$ cat src/rtl/cpu_pkg.sv
// Shared CPU definitions: sequencer state encoding and instruction opcodes.
package cpu_pkg;

  typedef enum logic [3:0] {
    S0     = 4'd0,
    S1     = 4'd1,
    S2     = 4'd2,
    S3     = 4'd3,
    S4     = 4'd4,
    S5     = 4'd5,
    S6     = 4'd6,
    S7     = 4'd7,
    HALTED = 4'd8
  } state_e;

  localparam logic [2:0] OP_HLT  = 3'd0;
  localparam logic [2:0] OP_SKZ  = 3'd1;
  localparam logic [2:0] OP_ADD  = 3'd2;
  localparam logic [2:0] OP_ANDD = 3'd3;
  localparam logic [2:0] OP_XORR = 3'd4;
  localparam logic [2:0] OP_LDA  = 3'd5;
  localparam logic [2:0] OP_STO  = 3'd6;
  localparam logic [2:0] OP_JMP  = 3'd7;

endpackage

$ cat src/rtl/instr_sequencer.sv
// Eight-phase instruction sequencer: fetches a two-byte instruction, then
// issues memory/PC/accumulator strobes decoded from the latched opcode.
module instr_sequencer
  import cpu_pkg::*;
#(
  parameter int OPW = 3
) (
  input  logic           clk,
  input  logic           rst,
  input  logic           ena,
  input  logic [OPW-1:0] opcode,
  input  logic           zero,
  output logic           rd,
  output logic           wr,
  output logic           load_ir,
  output logic           inc_pc,
  output logic           load_pc,
  output logic           load_acc,
  output logic           datactl_ena,
  output logic           halt,
  output logic [3:0]     state_o
);

  state_e         state;
  state_e         state_nxt;
  logic [OPW-1:0] op_q;
  logic           zero_q;

  logic op_hlt, op_skz, op_sto, op_jmp, op_alu;

  assign op_hlt = (op_q == OPW'(OP_HLT));
  assign op_skz = (op_q == OPW'(OP_SKZ));
  assign op_sto = (op_q == OPW'(OP_STO));
  assign op_jmp = (op_q == OPW'(OP_JMP));
  assign op_alu = (op_q == OPW'(OP_ADD))  || (op_q == OPW'(OP_ANDD)) ||
                  (op_q == OPW'(OP_XORR)) || (op_q == OPW'(OP_LDA));

  assign state_o = state;

  // Opcode is sampled only leaving S2 and the zero flag only leaving S3, so
  // later bus activity cannot disturb the instruction in flight.
  always_ff @(posedge clk) begin
    if (rst) begin
      state  <= S0;
      op_q   <= '0;
      zero_q <= 1'b0;
    end else begin
      state <= state_nxt;
      if (state == S2) op_q   <= opcode;
      if (state == S3) zero_q <= zero;
    end
  end

  always_comb begin
    state_nxt   = state;
    rd          = 1'b0;
    wr          = 1'b0;
    load_ir     = 1'b0;
    inc_pc      = 1'b0;
    load_pc     = 1'b0;
    load_acc    = 1'b0;
    datactl_ena = 1'b0;
    halt        = 1'b0;
    case (state)
      S0: begin
        if (ena) begin
          rd        = 1'b1;
          load_ir   = 1'b1;
          inc_pc    = 1'b1;
          state_nxt = S1;
        end
      end
      S1: begin
        rd        = 1'b1;
        load_ir   = 1'b1;
        inc_pc    = 1'b1;
        state_nxt = S2;
      end
      S2: state_nxt = S3;
      S3: state_nxt = op_hlt ? HALTED : S4;
      S4: begin
        rd          = op_alu;
        datactl_ena = op_sto;
        load_pc     = op_jmp;
        inc_pc      = op_skz & zero_q;
        state_nxt   = S5;
      end
      S5: begin
        rd          = op_alu;
        load_acc    = op_alu;
        wr          = op_sto;
        datactl_ena = op_sto;
        load_pc     = op_jmp;
        state_nxt   = S6;
      end
      S6: begin
        datactl_ena = op_sto;
        inc_pc      = op_skz & zero_q;
        state_nxt   = S7;
      end
      S7:      state_nxt = S0;
      HALTED:  halt      = 1'b1;
      default: state_nxt = S0;
    endcase
  end

endmodule

$ cat config.mk
export PLATFORM = ihp-sg13g2
export DESIGN_NAME = instr_sequencer
export DESIGN_NICKNAME = d
export VERILOG_FILES = /design/src/rtl/cpu_pkg.sv /design/src/rtl/instr_sequencer.sv
export SDC_FILE = /design/constraint.sdc
export NUM_CORES = 1
export LEC_CHECK = 0
export BUFFER_PORTS_ARGS = -buffer_cell sg13g2_buf_2
export CAP_MARGIN = 20
export CORE_AREA = 22 22 85 88
export DETAILED_ROUTE_END_ITERATION = 10
export DIE_AREA = 0 0 107 110
export PLACE_DENSITY = 0.51
export SLEW_MARGIN = 15
export SYNTH_ARGS = -nofsm -noshare
export SYNTH_HDL_FRONTEND = slang
export SYNTH_SLANG_ARGS = --single-unit
$ cat constraint.sdc
create_clock -name clk -period 0.87 [get_ports clk]
set_input_delay 0.1305 -clock clk [delete_from_list [all_inputs] [get_ports clk]]
set_output_delay 0.1305 -clock clk [all_outputs]
set_load 0.02 [all_outputs]
$ cat ihp-sg13g2_excerpts/config.mk
# Excerpt of ihp-sg13g2/config.mk
# A value set with ?= is a default, which the design's own settings replace.
export DONT_USE_CELLS += \
sg13g2_lgcp_1 \
sg13g2_sighold \
sg13g2_slgcp_1 \
sg13g2_dfrbp_2
export IO_PLACER_V ?= Metal2
export IO_PLACER_H ?= Metal3
export MIN_ROUTING_LAYER    ?= Metal2
export MAX_ROUTING_LAYER    ?= Metal5
$ cat ihp-sg13g2_excerpts/tech.lef
# Excerpt of ihp-sg13g2/lef/sg13g2_tech.lef
LAYER Metal2
  TYPE ROUTING ;
  DIRECTION VERTICAL ;
  PITCH 0.48 ;
  WIDTH 0.20 ;
END Metal2
LAYER Metal3
  TYPE ROUTING ;
  DIRECTION HORIZONTAL ;
  PITCH 0.42 ;
  WIDTH 0.20 ;
END Metal3
LAYER Metal4
  TYPE ROUTING ;
  DIRECTION VERTICAL ;
  PITCH 0.48 ;
  WIDTH 0.20 ;
END Metal4
LAYER Metal5
  TYPE ROUTING ;
  DIRECTION HORIZONTAL ;
  PITCH 0.42 ;
  WIDTH 0.20 ;
END Metal5
# Excerpt of ihp-sg13g2/lef/sg13g2_stdcell.lef
SITE CoreSite
  CLASS CORE ;
  SIZE 0.48 BY 3.78 ;
END CoreSite
$ cat ihp-sg13g2_excerpts/setRC.tcl
# Excerpt of ihp-sg13g2/setRC.tcl
# Resistance in kohm and capacitance in pF, per um of wire. Final timing uses extracted values instead.
set_layer_rc -layer Metal2 -resistance 2.53519E-03 -capacitance 1.69121E-04
set_layer_rc -layer Metal3 -resistance 1.54329E-03 -capacitance 1.82832E-04
set_layer_rc -layer Metal4 -resistance 6.31424E-04 -capacitance 1.66454E-04
set_layer_rc -layer Metal5 -resistance 6.84051E-04 -capacitance 8.57431E-05
set_wire_rc -signal -resistance 2.07259E-03 -capacitance 1.73072E-04
set_wire_rc -clock -resistance 2.48603E-03 -capacitance 1.44812E-04
$ cat ihp-sg13g2_excerpts/cells.lib
/* Excerpt of the cell library that the flow read, with its values unchanged. It holds, for a
   selection of cell families, the type with the most instances after synthesis of run 1. It also
   covers part of the worst setup path after synthesis of run 1. Delay tables are given for some
   arcs of that path. The other tables are samples, cut to their first index points. Other cells,
   attributes and tables are omitted. */
/* ihp-sg13g2/lib/sg13g2_stdcell_typ_1p20V_25C.lib */
library (sg13g2_stdcell_typ_1p20V_25C) {
  delay_model : table_lookup;
  capacitive_load_unit (1,pf);
  leakage_power_unit : "1pW";
  time_unit : "1ns";
  voltage_unit : "1V";
  nom_temperature : 25;
  nom_voltage : 1.2;
  operating_conditions (sg13g2_stdcell_typ_1p20V_25C) {
    process : 1;
    temperature : 25;
    voltage : 1.2;
  }
  power_lut_template (POWER_7x7ds1) {
    variable_1 : input_transition_time;
    variable_2 : total_output_net_capacitance;
  }
  lu_table_template (TIMING_DELAY_7x7ds1) {
    variable_1 : input_net_transition;
    variable_2 : total_output_net_capacitance;
  }
  power_lut_template (passive_POWER_7x1ds1) {
    variable_1 : input_transition_time;
  }
  cell (sg13g2_a21oi_1) {
    area : 9.072;
    cell_leakage_power : 114.477;
    pin (Y) {
      direction : "output";
      function : "!((A1*A2)+B1)";
    }
    pin (A1) {
      direction : "input";
      capacitance : 0.00301392;
    }
    pin (A2) {
      direction : "input";
      capacitance : 0.00304949;
    }
    pin (B1) {
      direction : "input";
      capacitance : 0.00287829;
    }
  }
  cell (sg13g2_dfrbpq_1) {
    area : 48.9888;
    cell_leakage_power : 510.516;
    pin (Q) {
      direction : "output";
      function : "IQ";
    }
    pin (CLK) {
      direction : "input";
      capacitance : 0.00276968;
      internal_power () {
        rise_power (passive_POWER_7x1ds1) {
          index_1 ("0.0186, 0.0966");
          values ( \
            "0.0110468, 0.0106605" \
          );
        }
      }
    }
    pin (D) {
      direction : "input";
      capacitance : 0.00141962;
    }
    pin (RESET_B) {
      direction : "input";
      capacitance : 0.00508666;
    }
    ff (IQ,IQN) {
      clear : "RESET_B'";
      clocked_on : "CLK";
      next_state : "D";
    }
  }
  cell (sg13g2_nand3_1) {
    area : 9.072;
    cell_leakage_power : 87.1848;
    pin (Y) {
      direction : "output";
      function : "!(A*B*C)";
      internal_power () {
        related_pin : "C";
        rise_power (POWER_7x7ds1) {
          index_1 ("0.0186, 0.0966, 0.174");
          index_2 ("0.001, 0.0234");
          values ( \
            "0.00232837, 0.00234017", \
            "0.00211818, 0.00223454", \
            "0.00217747, 0.0021787" \
          );
        }
      }
    }
    pin (A) {
      direction : "input";
      capacitance : 0.00287977;
    }
    pin (B) {
      direction : "input";
      capacitance : 0.00300949;
    }
    pin (C) {
      direction : "input";
      capacitance : 0.00297917;
    }
  }
  cell (sg13g2_nand3b_1) {
    area : 12.7008;
    pin (Y) {
      direction : "output";
      function : "!(!A_N*B*C)";
      timing () {
        related_pin : "B";
        timing_sense : negative_unate;
        timing_type : combinational;
        cell_fall (TIMING_DELAY_7x7ds1) {
          index_1 ("0.0186, 0.0966, 0.174, 0.3294, 0.6408, 1.263, 2.5074");
          index_2 ("0.001, 0.0234, 0.039, 0.0648, 0.108, 0.18, 0.3");
          values ( \
            "0.0562315, 0.19242, 0.285745, 0.439816, 0.697499, 1.12695, 1.84265", \
            "0.0810279, 0.225939, 0.319727, 0.47418, 0.73225, 1.16213, 1.87851", \
            "0.0980159, 0.25704, 0.352557, 0.507577, 0.765987, 1.19567, 1.91296", \
            "0.121287, 0.31072, 0.413477, 0.572987, 0.832639, 1.26295, 1.97972", \
            "0.153734, 0.397579, 0.516569, 0.692803, 0.964421, 1.39853, 2.11516", \
            "0.200712, 0.527741, 0.677613, 0.888549, 1.195, 1.65775, 2.38904", \
            "0.271947, 0.712413, 0.913553, 1.18291, 1.56147, 2.09513, 2.89043" \
          );
        }
      }
    }
    pin (A_N) {
      direction : "input";
      capacitance : 0.00222256;
    }
    pin (B) {
      direction : "input";
      capacitance : 0.00297309;
    }
    pin (C) {
      direction : "input";
      capacitance : 0.00298984;
    }
  }
  cell (sg13g2_nor3_1) {
    area : 9.072;
    cell_leakage_power : 95.0841;
    pin (Y) {
      direction : "output";
      function : "!(A+B+C)";
      timing () {
        related_pin : "C";
        timing_sense : negative_unate;
        timing_type : combinational;
        cell_rise (TIMING_DELAY_7x7ds1) {
          index_1 ("0.0186, 0.0966, 0.174, 0.3294, 0.6408, 1.263, 2.5074");
          index_2 ("0.001, 0.0234, 0.039, 0.0648, 0.108, 0.18, 0.3");
          values ( \
            "0.05497, 0.255903, 0.392517, 0.618077, 0.995398, 1.62475, 2.67217", \
            "0.079928, 0.28532, 0.42247, 0.648649, 1.02742, 1.6559, 2.70405", \
            "0.0963977, 0.315647, 0.452484, 0.678887, 1.0568, 1.68655, 2.73439", \
            "0.11943, 0.375461, 0.516709, 0.74326, 1.12112, 1.75048, 2.79877", \
            "0.152682, 0.473243, 0.633798, 0.873176, 1.25466, 1.88333, 2.93113", \
            "0.200094, 0.611651, 0.809913, 1.09075, 1.50509, 2.14683, 3.19143", \
            "0.268871, 0.802406, 1.05985, 1.41127, 1.91209, 2.6306, 3.7215" \
          );
        }
      }
    }
    pin (A) {
      direction : "input";
      capacitance : 0.00301098;
    }
    pin (B) {
      direction : "input";
      capacitance : 0.00302226;
    }
    pin (C) {
      direction : "input";
      capacitance : 0.00289876;
    }
  }
  cell (sg13g2_o21ai_1) {
    area : 9.072;
    cell_leakage_power : 126.64;
    pin (Y) {
      direction : "output";
      function : "!((A1+A2)*B1)";
    }
    pin (A1) {
      direction : "input";
      capacitance : 0.00337155;
    }
    pin (A2) {
      direction : "input";
      capacitance : 0.0033406;
    }
    pin (B1) {
      direction : "input";
      capacitance : 0.00320963;
    }
  }
}
### Word level (Yosys, flattened, before mapping)

Cells that the tools add are included.

* muxes and demuxes: 12
* bitwise gates (word level): 2
* equal/unequal tests: 15
* reductions and logical operators: 9

Operators with widths (number)
* $pmux 4 s8: 1
* $eq 3x3->1 const B: 4
* $eq 4x3->1 const B: 3
* $eq 4x2->1 const B: 2
* $mux 4: 2
* $eq 3x2->1 const B: 2
* $mux 1: 6
* $pmux 1 s3: 2
* $eq 4x1->1 const B: 1
* $eq 4x4->1 const B: 1
* $logic_not 4->1: 1
* $reduce_or 2->1: 2
* $eq 3x1->1 const B: 1
* $logic_not 3->1: 1
* $logic_or 1x1->1: 3
* $reduce_or 3->1: 1
* $ne 2x2->1 const B: 1
* $pmux 1 s2: 1
* $reduce_and 2->1: 1
* $and 1x1->1: 1
* $not 1->1: 1

* bits in registers: 8
* input bits: 7
* logic and storage cells: 41
* output and inout port bits: 12

### Logic depth before layout (Yosys ltp)

Gate-level depths: netlist of run 1.

* depth after elaboration: 5
* mapped depth: 4
* gate-level depth less buffers: 3

### Worst setup path before layout of run 1

OpenSTA, ideal clock, no wires.

* path kind: register -> output
* from: register state[2], in the netlist state_o[2]
* to: output port wr
* setup slack: -0.060 ns
* stages on the path, launching flop included: 4
* arrival time: 0.799 ns
* buffers on the path: 0
* required time: 0.739 ns
* path through: dfrbpq_1 -> nor2b_2 -> nand3b_1 -> nor3_1

* cells in the longest elaborated chain, start to end: 2

Ends and longest elaborated chain
* start, declared: line instr_sequencer.sv:24 `state_e state;`
* start signal, assigned: line instr_sequencer.sv:48 `state <= state_nxt;`
* $eq 4x3->1: line instr_sequencer.sv:64 `case (state)`
* $mux 1: line instr_sequencer.sv:64
* end, declared: line instr_sequencer.sv:14 `output logic wr,`

Every way passes these cells.

### Worst setup path after layout of run 1

Same ends and word-level chain as after synthesis.

### The excerpt's cells in the synthesized netlist of run 1

Instances and area
* dfrbpq_1: number 8, total area 391.9 sq um
* nand3_1: number 6, total area 54.4 sq um
* a21oi_1: number 5, total area 45.4 sq um
* nor3_1: number 5, total area 45.4 sq um
* o21ai_1: number 5, total area 45.4 sq um
* nand3b_1: number 2, total area 25.4 sq um
* other types (15): number 32, total area 335.7 sq um
* total: number 63, total area 943.5 sq um

### Worst setup path after synthesis of run 1, arc by arc

OpenSTA, ideal clock, no wires.

* path kind: register -> output
* clock arrival at the launching flip-flop: 0.0000 ns

Arcs
* dfrbpq_1: arc CLK -> Q, transitions rise -> rise, slew at the input 0.0000 ns, output load 0.0424 pF, cell delay 0.2651 ns
* nor2b_2: arc B_N -> Y, transitions rise -> rise, slew at the input 0.1791 ns, output load 0.0124 pF, cell delay 0.1771 ns
* nand3b_1: arc B -> Y, transitions rise -> fall, slew at the input 0.0895 ns, output load 0.0057 pF, cell delay 0.1088 ns
* nor3_1: arc C -> Y, transitions fall -> rise, slew at the input 0.0800 ns, output load 0.0200 pF, cell delay 0.2480 ns

* arrival time: 0.7990 ns
* required time: 0.7395 ns
* setup slack: -0.0595 ns

==> metrics.cfg, run 1 <==
[global_routing]
grt_max_degree=8
grt_pass1_vias=562
antenna_found_initial=0
grt_pass1_wl_um=3460
grt.total_usage_pct=2.78
gr-total-overflow=0

[placed_design]
gp_congestion=0.459
place_area_um2=1190
portBuffers=18
hpwlAfterDp_um=1820
dpl.cell_count=94
pre_cts_ws_ns=0.0311

[run_status]
status=finished, violations left
violations=setup timing

[floorplan]
ios=19
taps=0
die_h_um=110
core_um2=4040
rows=17
start_util_pct=23.3
die-width_um=107
die_area_um2=11800

[logic_synthesis]
ys_seq_elements=8
yosysTopAreaCell=dfrbpq_1
avgSynthCellArea_um2=15.0
ys_warn_count=1
synth_cell_types=21
synth_top_area_share_pct=41.5
syn_area_um2=943
ys.flop_type=dfrbpq_1
synth_area_leaders=dfrbpq_1, nand3_1, a21oi_1
synthCells=63
seq_area_frac_synth_pct=41.5

[clocking]
cts-buffers-inserted=3
path_clk_slew_ns=0.05
cts-root-to-sink-buffers=2
cts_tree=built
cts-root-buf=buf_2
insertion_delay_ns=0.15
cts.sinks=8
htreeDepth=1

[timing]
fin_hold_ws_ns=0.143
timing.final.crit_period_ns=0.960
fin_setup_tns_ns=-0.492
drv_fanout=0
slew_violations=0
worst_slack_ns=-0.0905
setup_viol=8
slew_headroom_pct=94.0
clock_skew_ns=0.00176
fin_crit_sh_pct=110
rsz0062_at_grt=yes
fmax_mhz=1040
worst_pin_slew_ns=0.149
final_hold_viol_count=0

[critical_path]
crit_type=reg -> out
cp-end-kind=primary output
reg2reg_depth=6
crit_required_ns=0.74
rr_endpoint=state_o[3]$_SDFFE_PP0P_
path_cells=nor2b_2, nand3b_1, nor3_2, buf_2
r2r-start=state_o[2]$_SDFFE_PP0P_
r2r_setup_slack_ns=0.02
critPathArrivalTime_ns=0.83
slowest_stage=dfrbpq_2
cp_max_fo=4
cp_slowest_stage_delay_ns=0.20
cp-start-kind=flip-flop
critPathTopFamily=simple AND/OR/NAND/NOR gates
critPathBufInv=1

[power_and_ir_drop]
ir_drop_uv=7000
power.density_nw_per_um2=668
p_leak_nw=171

[route]
wl_metal4_um=21
vias_per_cell=4.94
metal2Wirelength_um=1330
drt_iter0_drc=37
firstDrtPassIters=2
ant_nets=0
drc=0
post_drt_wl_per_cell_um=20.6
wl_metal3_um=852
dr_total_vias=529
routed_wl_um=2200

[layout]
layout.cells.non_filler=107
diodes=0
syn_to_final_growth_pct=44.8
nets=116
drive_gt1_share_pct=41.1
finalInstanceArea_um2=1370

[worst_hold_path]
hold_path_end=op_q[0]$_SDFFE_PP0P_
hp-class=in -> reg
hp-start=rst
worstHoldPathCells=2

[flow_run]
maxCapViolCount=0

final cells by class:
type                    count  area, µm²
multi-input cells          49        519
flip-flops and latches      8        401
tie cells                   8       58.1
inverters                   4       21.8
fillers                   286       2670
clock buffers               3       27.2
repair buffers             35        339
worst max-delay path by stage:
stage                                         end               startpoint  depth (start not counted)  slack, ns
after global routing                           wr  state_o[2]$_SDFFE_PP0P_                          4      -0.17
after detailed placement                       wr  state_o[2]$_SDFFE_PP0P_                          4       0.03
after CTS                                      wr  state_o[2]$_SDFFE_PP0P_                          4      -0.09
final                                          wr  state_o[2]$_SDFFE_PP0P_                          4      -0.09
after floorplan                                rd  state_o[2]$_SDFFE_PP0P_                          3      -0.01
after global placement    state_o[3]$_SDFFE_PP0P_  state_o[3]$_SDFFE_PP0P_                          3       0.06
stage by stage:
| step | util, % | total power [W] |
|---|---|---|
| floorplan | - | 0.000674 |
| global placement | 29.4 | 0.000727 |
| detailed placement | 29.4 | 0.000728 |
| CTS | 31.7 | 0.000884 |
| global route | 33.8 | 0.000957 |
| finish | 33.8 | 0.000912 |
repair_timing:
item,CTS,global route
pin swaps,2,6
setup buffers,6,5
resized for setup,9,9
hold endpoints to repair,0,0
endpoints found under the setup margin,8,13
hold buffers,0,0
cells by family (layout without fill, tap and decap cells):
logic type	count (synthesis)	in the layout	synth area share, %
xor gates and xnor gates	2	2	3.08
AOI/OAI and AO/OA	11	11	11.2
and+or+nand+nor	36	36	36.3
DFF	8	8	41.5
buffers and inverters	5	42	7.12
other	1	8	0.769
where the power goes:
part | total, W | switching [W] | internal, W
Sequential | 0.000550 | 0.0000204 | 0.000530
Clock | 0.000141 | 0.0000732 | 0.0000680
Combinational | 0.000220 | 0.000108 | 0.000113
Total | 0.000912 | 0.000201 | 0.000711
placed cells by master, fill, tap and decap left out, types with 2 or more instances in the layout:
| master | synthesis | routed |
|---|---|---|
| inv_1 | 4 | 4 |
| xnor2_1 | 2 | 2 |
| tiehi | 1 | 8 |
| nor2_2 | 1 | 2 |
| nand3_1 | 6 | 6 |
| buf_8 | 0 | 3 |
| or2_1 | 3 | 3 |
| nor3_2 | 1 | 4 |
| nand2b_1 | 3 | 2 |
| buf_1 | 0 | 12 |
| buf_2 | 0 | 23 |
| o21ai_1 | 5 | 5 |
| nand2_2 | 0 | 3 |
| nand2_1 | 5 | 2 |
| dfrbpq_2 | 0 | 5 |
| nor3_1 | 5 | 2 |
| nor2b_2 | 3 | 3 |
| a21oi_1 | 5 | 5 |
| nor2_1 | 4 | 3 |
| dfrbpq_1 | 8 | 3 |
| nand3b_1 | 2 | 2 |
synthesized netlist by cell type, types with 2 or more instances:
| cell type | n |
|---|---|
| nor3_1 | 5 |
| a21oi_1 | 5 |
| nand2_1 | 5 |
| xnor2_1 | 2 |
| nor2b_2 | 3 |
| o21ai_1 | 5 |
| nand3_1 | 6 |
| or2_1 | 3 |
| nand3b_1 | 2 |
| inv_1 | 4 |
| nor2_1 | 4 |
| nand2b_1 | 3 |
| dfrbpq_1 | 8 |
state kept, by name, summed over array words and instances, names as in the netlist:
signal and flops:
zero_q 1, state_o 4, op_q 3
metal layers:
layer / GRT usage [%] / vias up / part of all wire (%)
Metal3: 3.63 / 4 / 39
Metal4: 0 / 0 / 0.95
Metal1: - / 302 / -
Metal2: 7.97 / 223 / 60
Metal5: 0 / - / 0
No activity file was read; power rests on OpenSTA's default activity.
==> run 2, diff against run 1 <==
Settings changed: GPL_ROUTABILITY_DRIVEN from default to 0, TNS_END_PERCENT from default to 5.
Clock period 0.87 ns to 1.16 ns, I/O delays scaled along.
==> metrics.cfg, run 2 (synthesized netlist as in run 1, its figures left out) <==
[route]
vias_per_cell=5.07  ; +2.6%
drt_iter0_drc=30  ; -19%
routed_wl_um=2040  ; -7.4%
firstDrtPassIters=4  ; +2
post_drt_wl_per_cell_um=21.5  ; +4.3%
drc=0  ; unchanged
dr_total_vias=482  ; -8.9%
ant_nets=0  ; unchanged

[timing]
worst_pin_slew_ns=0.146  ; -0.00294 ns
timing.final.crit_period_ns=1.08
slew_violations=0  ; unchanged
clock_skew_ns=0.00510  ; +0.00334 ns
fin_setup_tns_ns=0  ; +0.492 ns
final_hold_viol_count=0  ; unchanged
setup_viol=0  ; -8
drv_fanout=0  ; unchanged
rsz0062_at_grt=yes
fin_crit_sh_pct=93.5
fmax_mhz=922
slew_headroom_pct=94.2  ; +0.12 points

[global_routing]
grt_pass1_vias=529  ; -5.9%
grt_pass1_wl_um=3280  ; -5.2%
antenna_found_initial=0  ; unchanged
grt_max_degree=9  ; +1
gr-total-overflow=0  ; unchanged
grt.total_usage_pct=2.61  ; -0.17 points

[critical_path]
crit_required_ns=0.99  ; +0.25 ns
cp_max_fo=8  ; +4
path_cells=nor2b_2, nand3b_1, buf_1, nor2_2, buf_2
cp_slowest_stage_delay_ns=0.24  ; +0.04 ns
slowest_stage=dfrbpq_2
cp-end-kind=primary output
critPathArrivalTime_ns=0.91  ; +0.08 ns
critPathTopFamily=simple AND/OR/NAND/NOR gates
critPathBufInv=2  ; +1
cp-start-kind=flip-flop
crit_type=reg -> out

[layout]
nets=104  ; -10%
multi_input_area_um2=481  ; -7.3%
seq_area_um2=394  ; -1.8%
drive_gt1_share_pct=29.5  ; -12 points
syn_to_final_growth_pct=25.2
layout_common_cells=buf_2, tiehi, dfrbpq_1
final_common_cell=buf_2
nFillCells=295  ; +3.1%
layout.cells.non_filler=95  ; -11%
diodes=0  ; unchanged
largest_reg_flops=4  ; unchanged

[floorplan]
die_h_um=110  ; unchanged
ios=19  ; unchanged
taps=0  ; unchanged
rows=17  ; unchanged
die_area_um2=11800  ; unchanged
start_util_pct=23.3  ; unchanged
die-width_um=107  ; unchanged
core_um2=4040  ; unchanged

[clocking]
cts-hold-fix-buffers=0  ; unchanged
path_clk_slew_ns=0.05  ; about the same
cts.sinks=8  ; unchanged
cts-root-to-sink-buffers=2  ; unchanged
cts-buffers-inserted=3  ; unchanged
cts-root-buf=buf_2
htreeDepth=1  ; unchanged
insertion_delay_ns=0.15  ; about the same
cts_tree=built

[power_and_ir_drop]
p_int_w=0.000499  ; -30%
pwr-share-clk_pct=17.3  ; +1.8 points
p_leak_nw=179  ; +4.7%
p_seq_share_pct=63.6  ; +3.3 points
power.share.combinational_pct=19.2  ; -5.0 points
power.density_nw_per_um2=547  ; -18%
finalPower_w=0.000646  ; -29%
ir_drop_uv=1750  ; -75%
p_sw_share_pct=22.8  ; +0.71 points
p_sw_w=0.000147  ; -27%

[worst_hold_path]
hp-class=in -> reg

[placed_design]
dpl.cell_count=90  ; -4.3%
hpwlAfterDp_um=1700  ; -6.5%
portBuffers=18  ; unchanged

[run_status]
status=complete, no violations

[flow_run]
maxCapViolCount=0  ; unchanged

run 2: cell count changes in the layout (fill, tap and decap cells not counted), sizes merged:
cell / change
buf: -12
run 2: power groups by stage:
stage	registers, W	clock network (W)	logic, W
after global routing	0.000413	0.000127	0.000137
after global placement	0.000416	0	0.000124
after detailed placement	0.000416	0	0.000124
after floorplan	0.000419	0	0.0000861
final	0.000411	0.000112	0.000124
after CTS	0.000411	0.000113	0.000124
run 2: final cells by class:
cell class	instances	area share, %
multi-input cells	49	40.7
flip-flops and latches	8	33.3
repair buffers	23	16.9
tie cells	8	4.92
clock buffers	3	2.30
inverters	4	1.84
run 2: worst paths after layout:
check / from / end / slack, ns / cells after the start
worst max-delay path: state_o[2]$_SDFFE_PP0P_ / load_acc / 0.08 / 5
worst max register to register: state_o[0]$_SDFFE_PP0P_ / state_o[3]$_SDFFE_PP0P_ / 0.23 / 4
worst min-delay path: rst / zero_q$_SDFFE_PP0P_ / 0.19 / 2
worst min register to register: zero_q$_SDFFE_PP0P_ / zero_q$_SDFFE_PP0P_ / 0.31 / 2
run 2: repair_timing:
action / CTS / global route
setup buffers: 0 / 2
setup endpoints to repair: 0 / 5
resized for setup: 0 / 2
run 2: through the flow:
step | hold WS [ns] | cell area [µm²] | worst slack [ns] | util, %
floorplan | 0.227 | 994 | 0.187 | -
global placement | 0.305 | 1130 | 0.199 | 28.1
detailed placement | 0.303 | 1130 | 0.185 | 28.1
CTS | 0.190 | 1160 | 0.00191 | 28.7
global route | 0.194 | 1180 | -0.0110 | 29.2
finish | 0.194 | 1180 | 0.0750 | 29.2
run 2: layer usage:
metal / share of wire [%] / vias to the layer above / wire length (µm) / track usage [%]
Metal1: - / 277 / - / -
Metal2: 60 / 201 / 1220 / 7.23
Metal3: 40 / 4 / 810 / 3.60
Metal4: 0.64 / 0 / 13 / 0
Metal5: 0 / - / 0 / 0
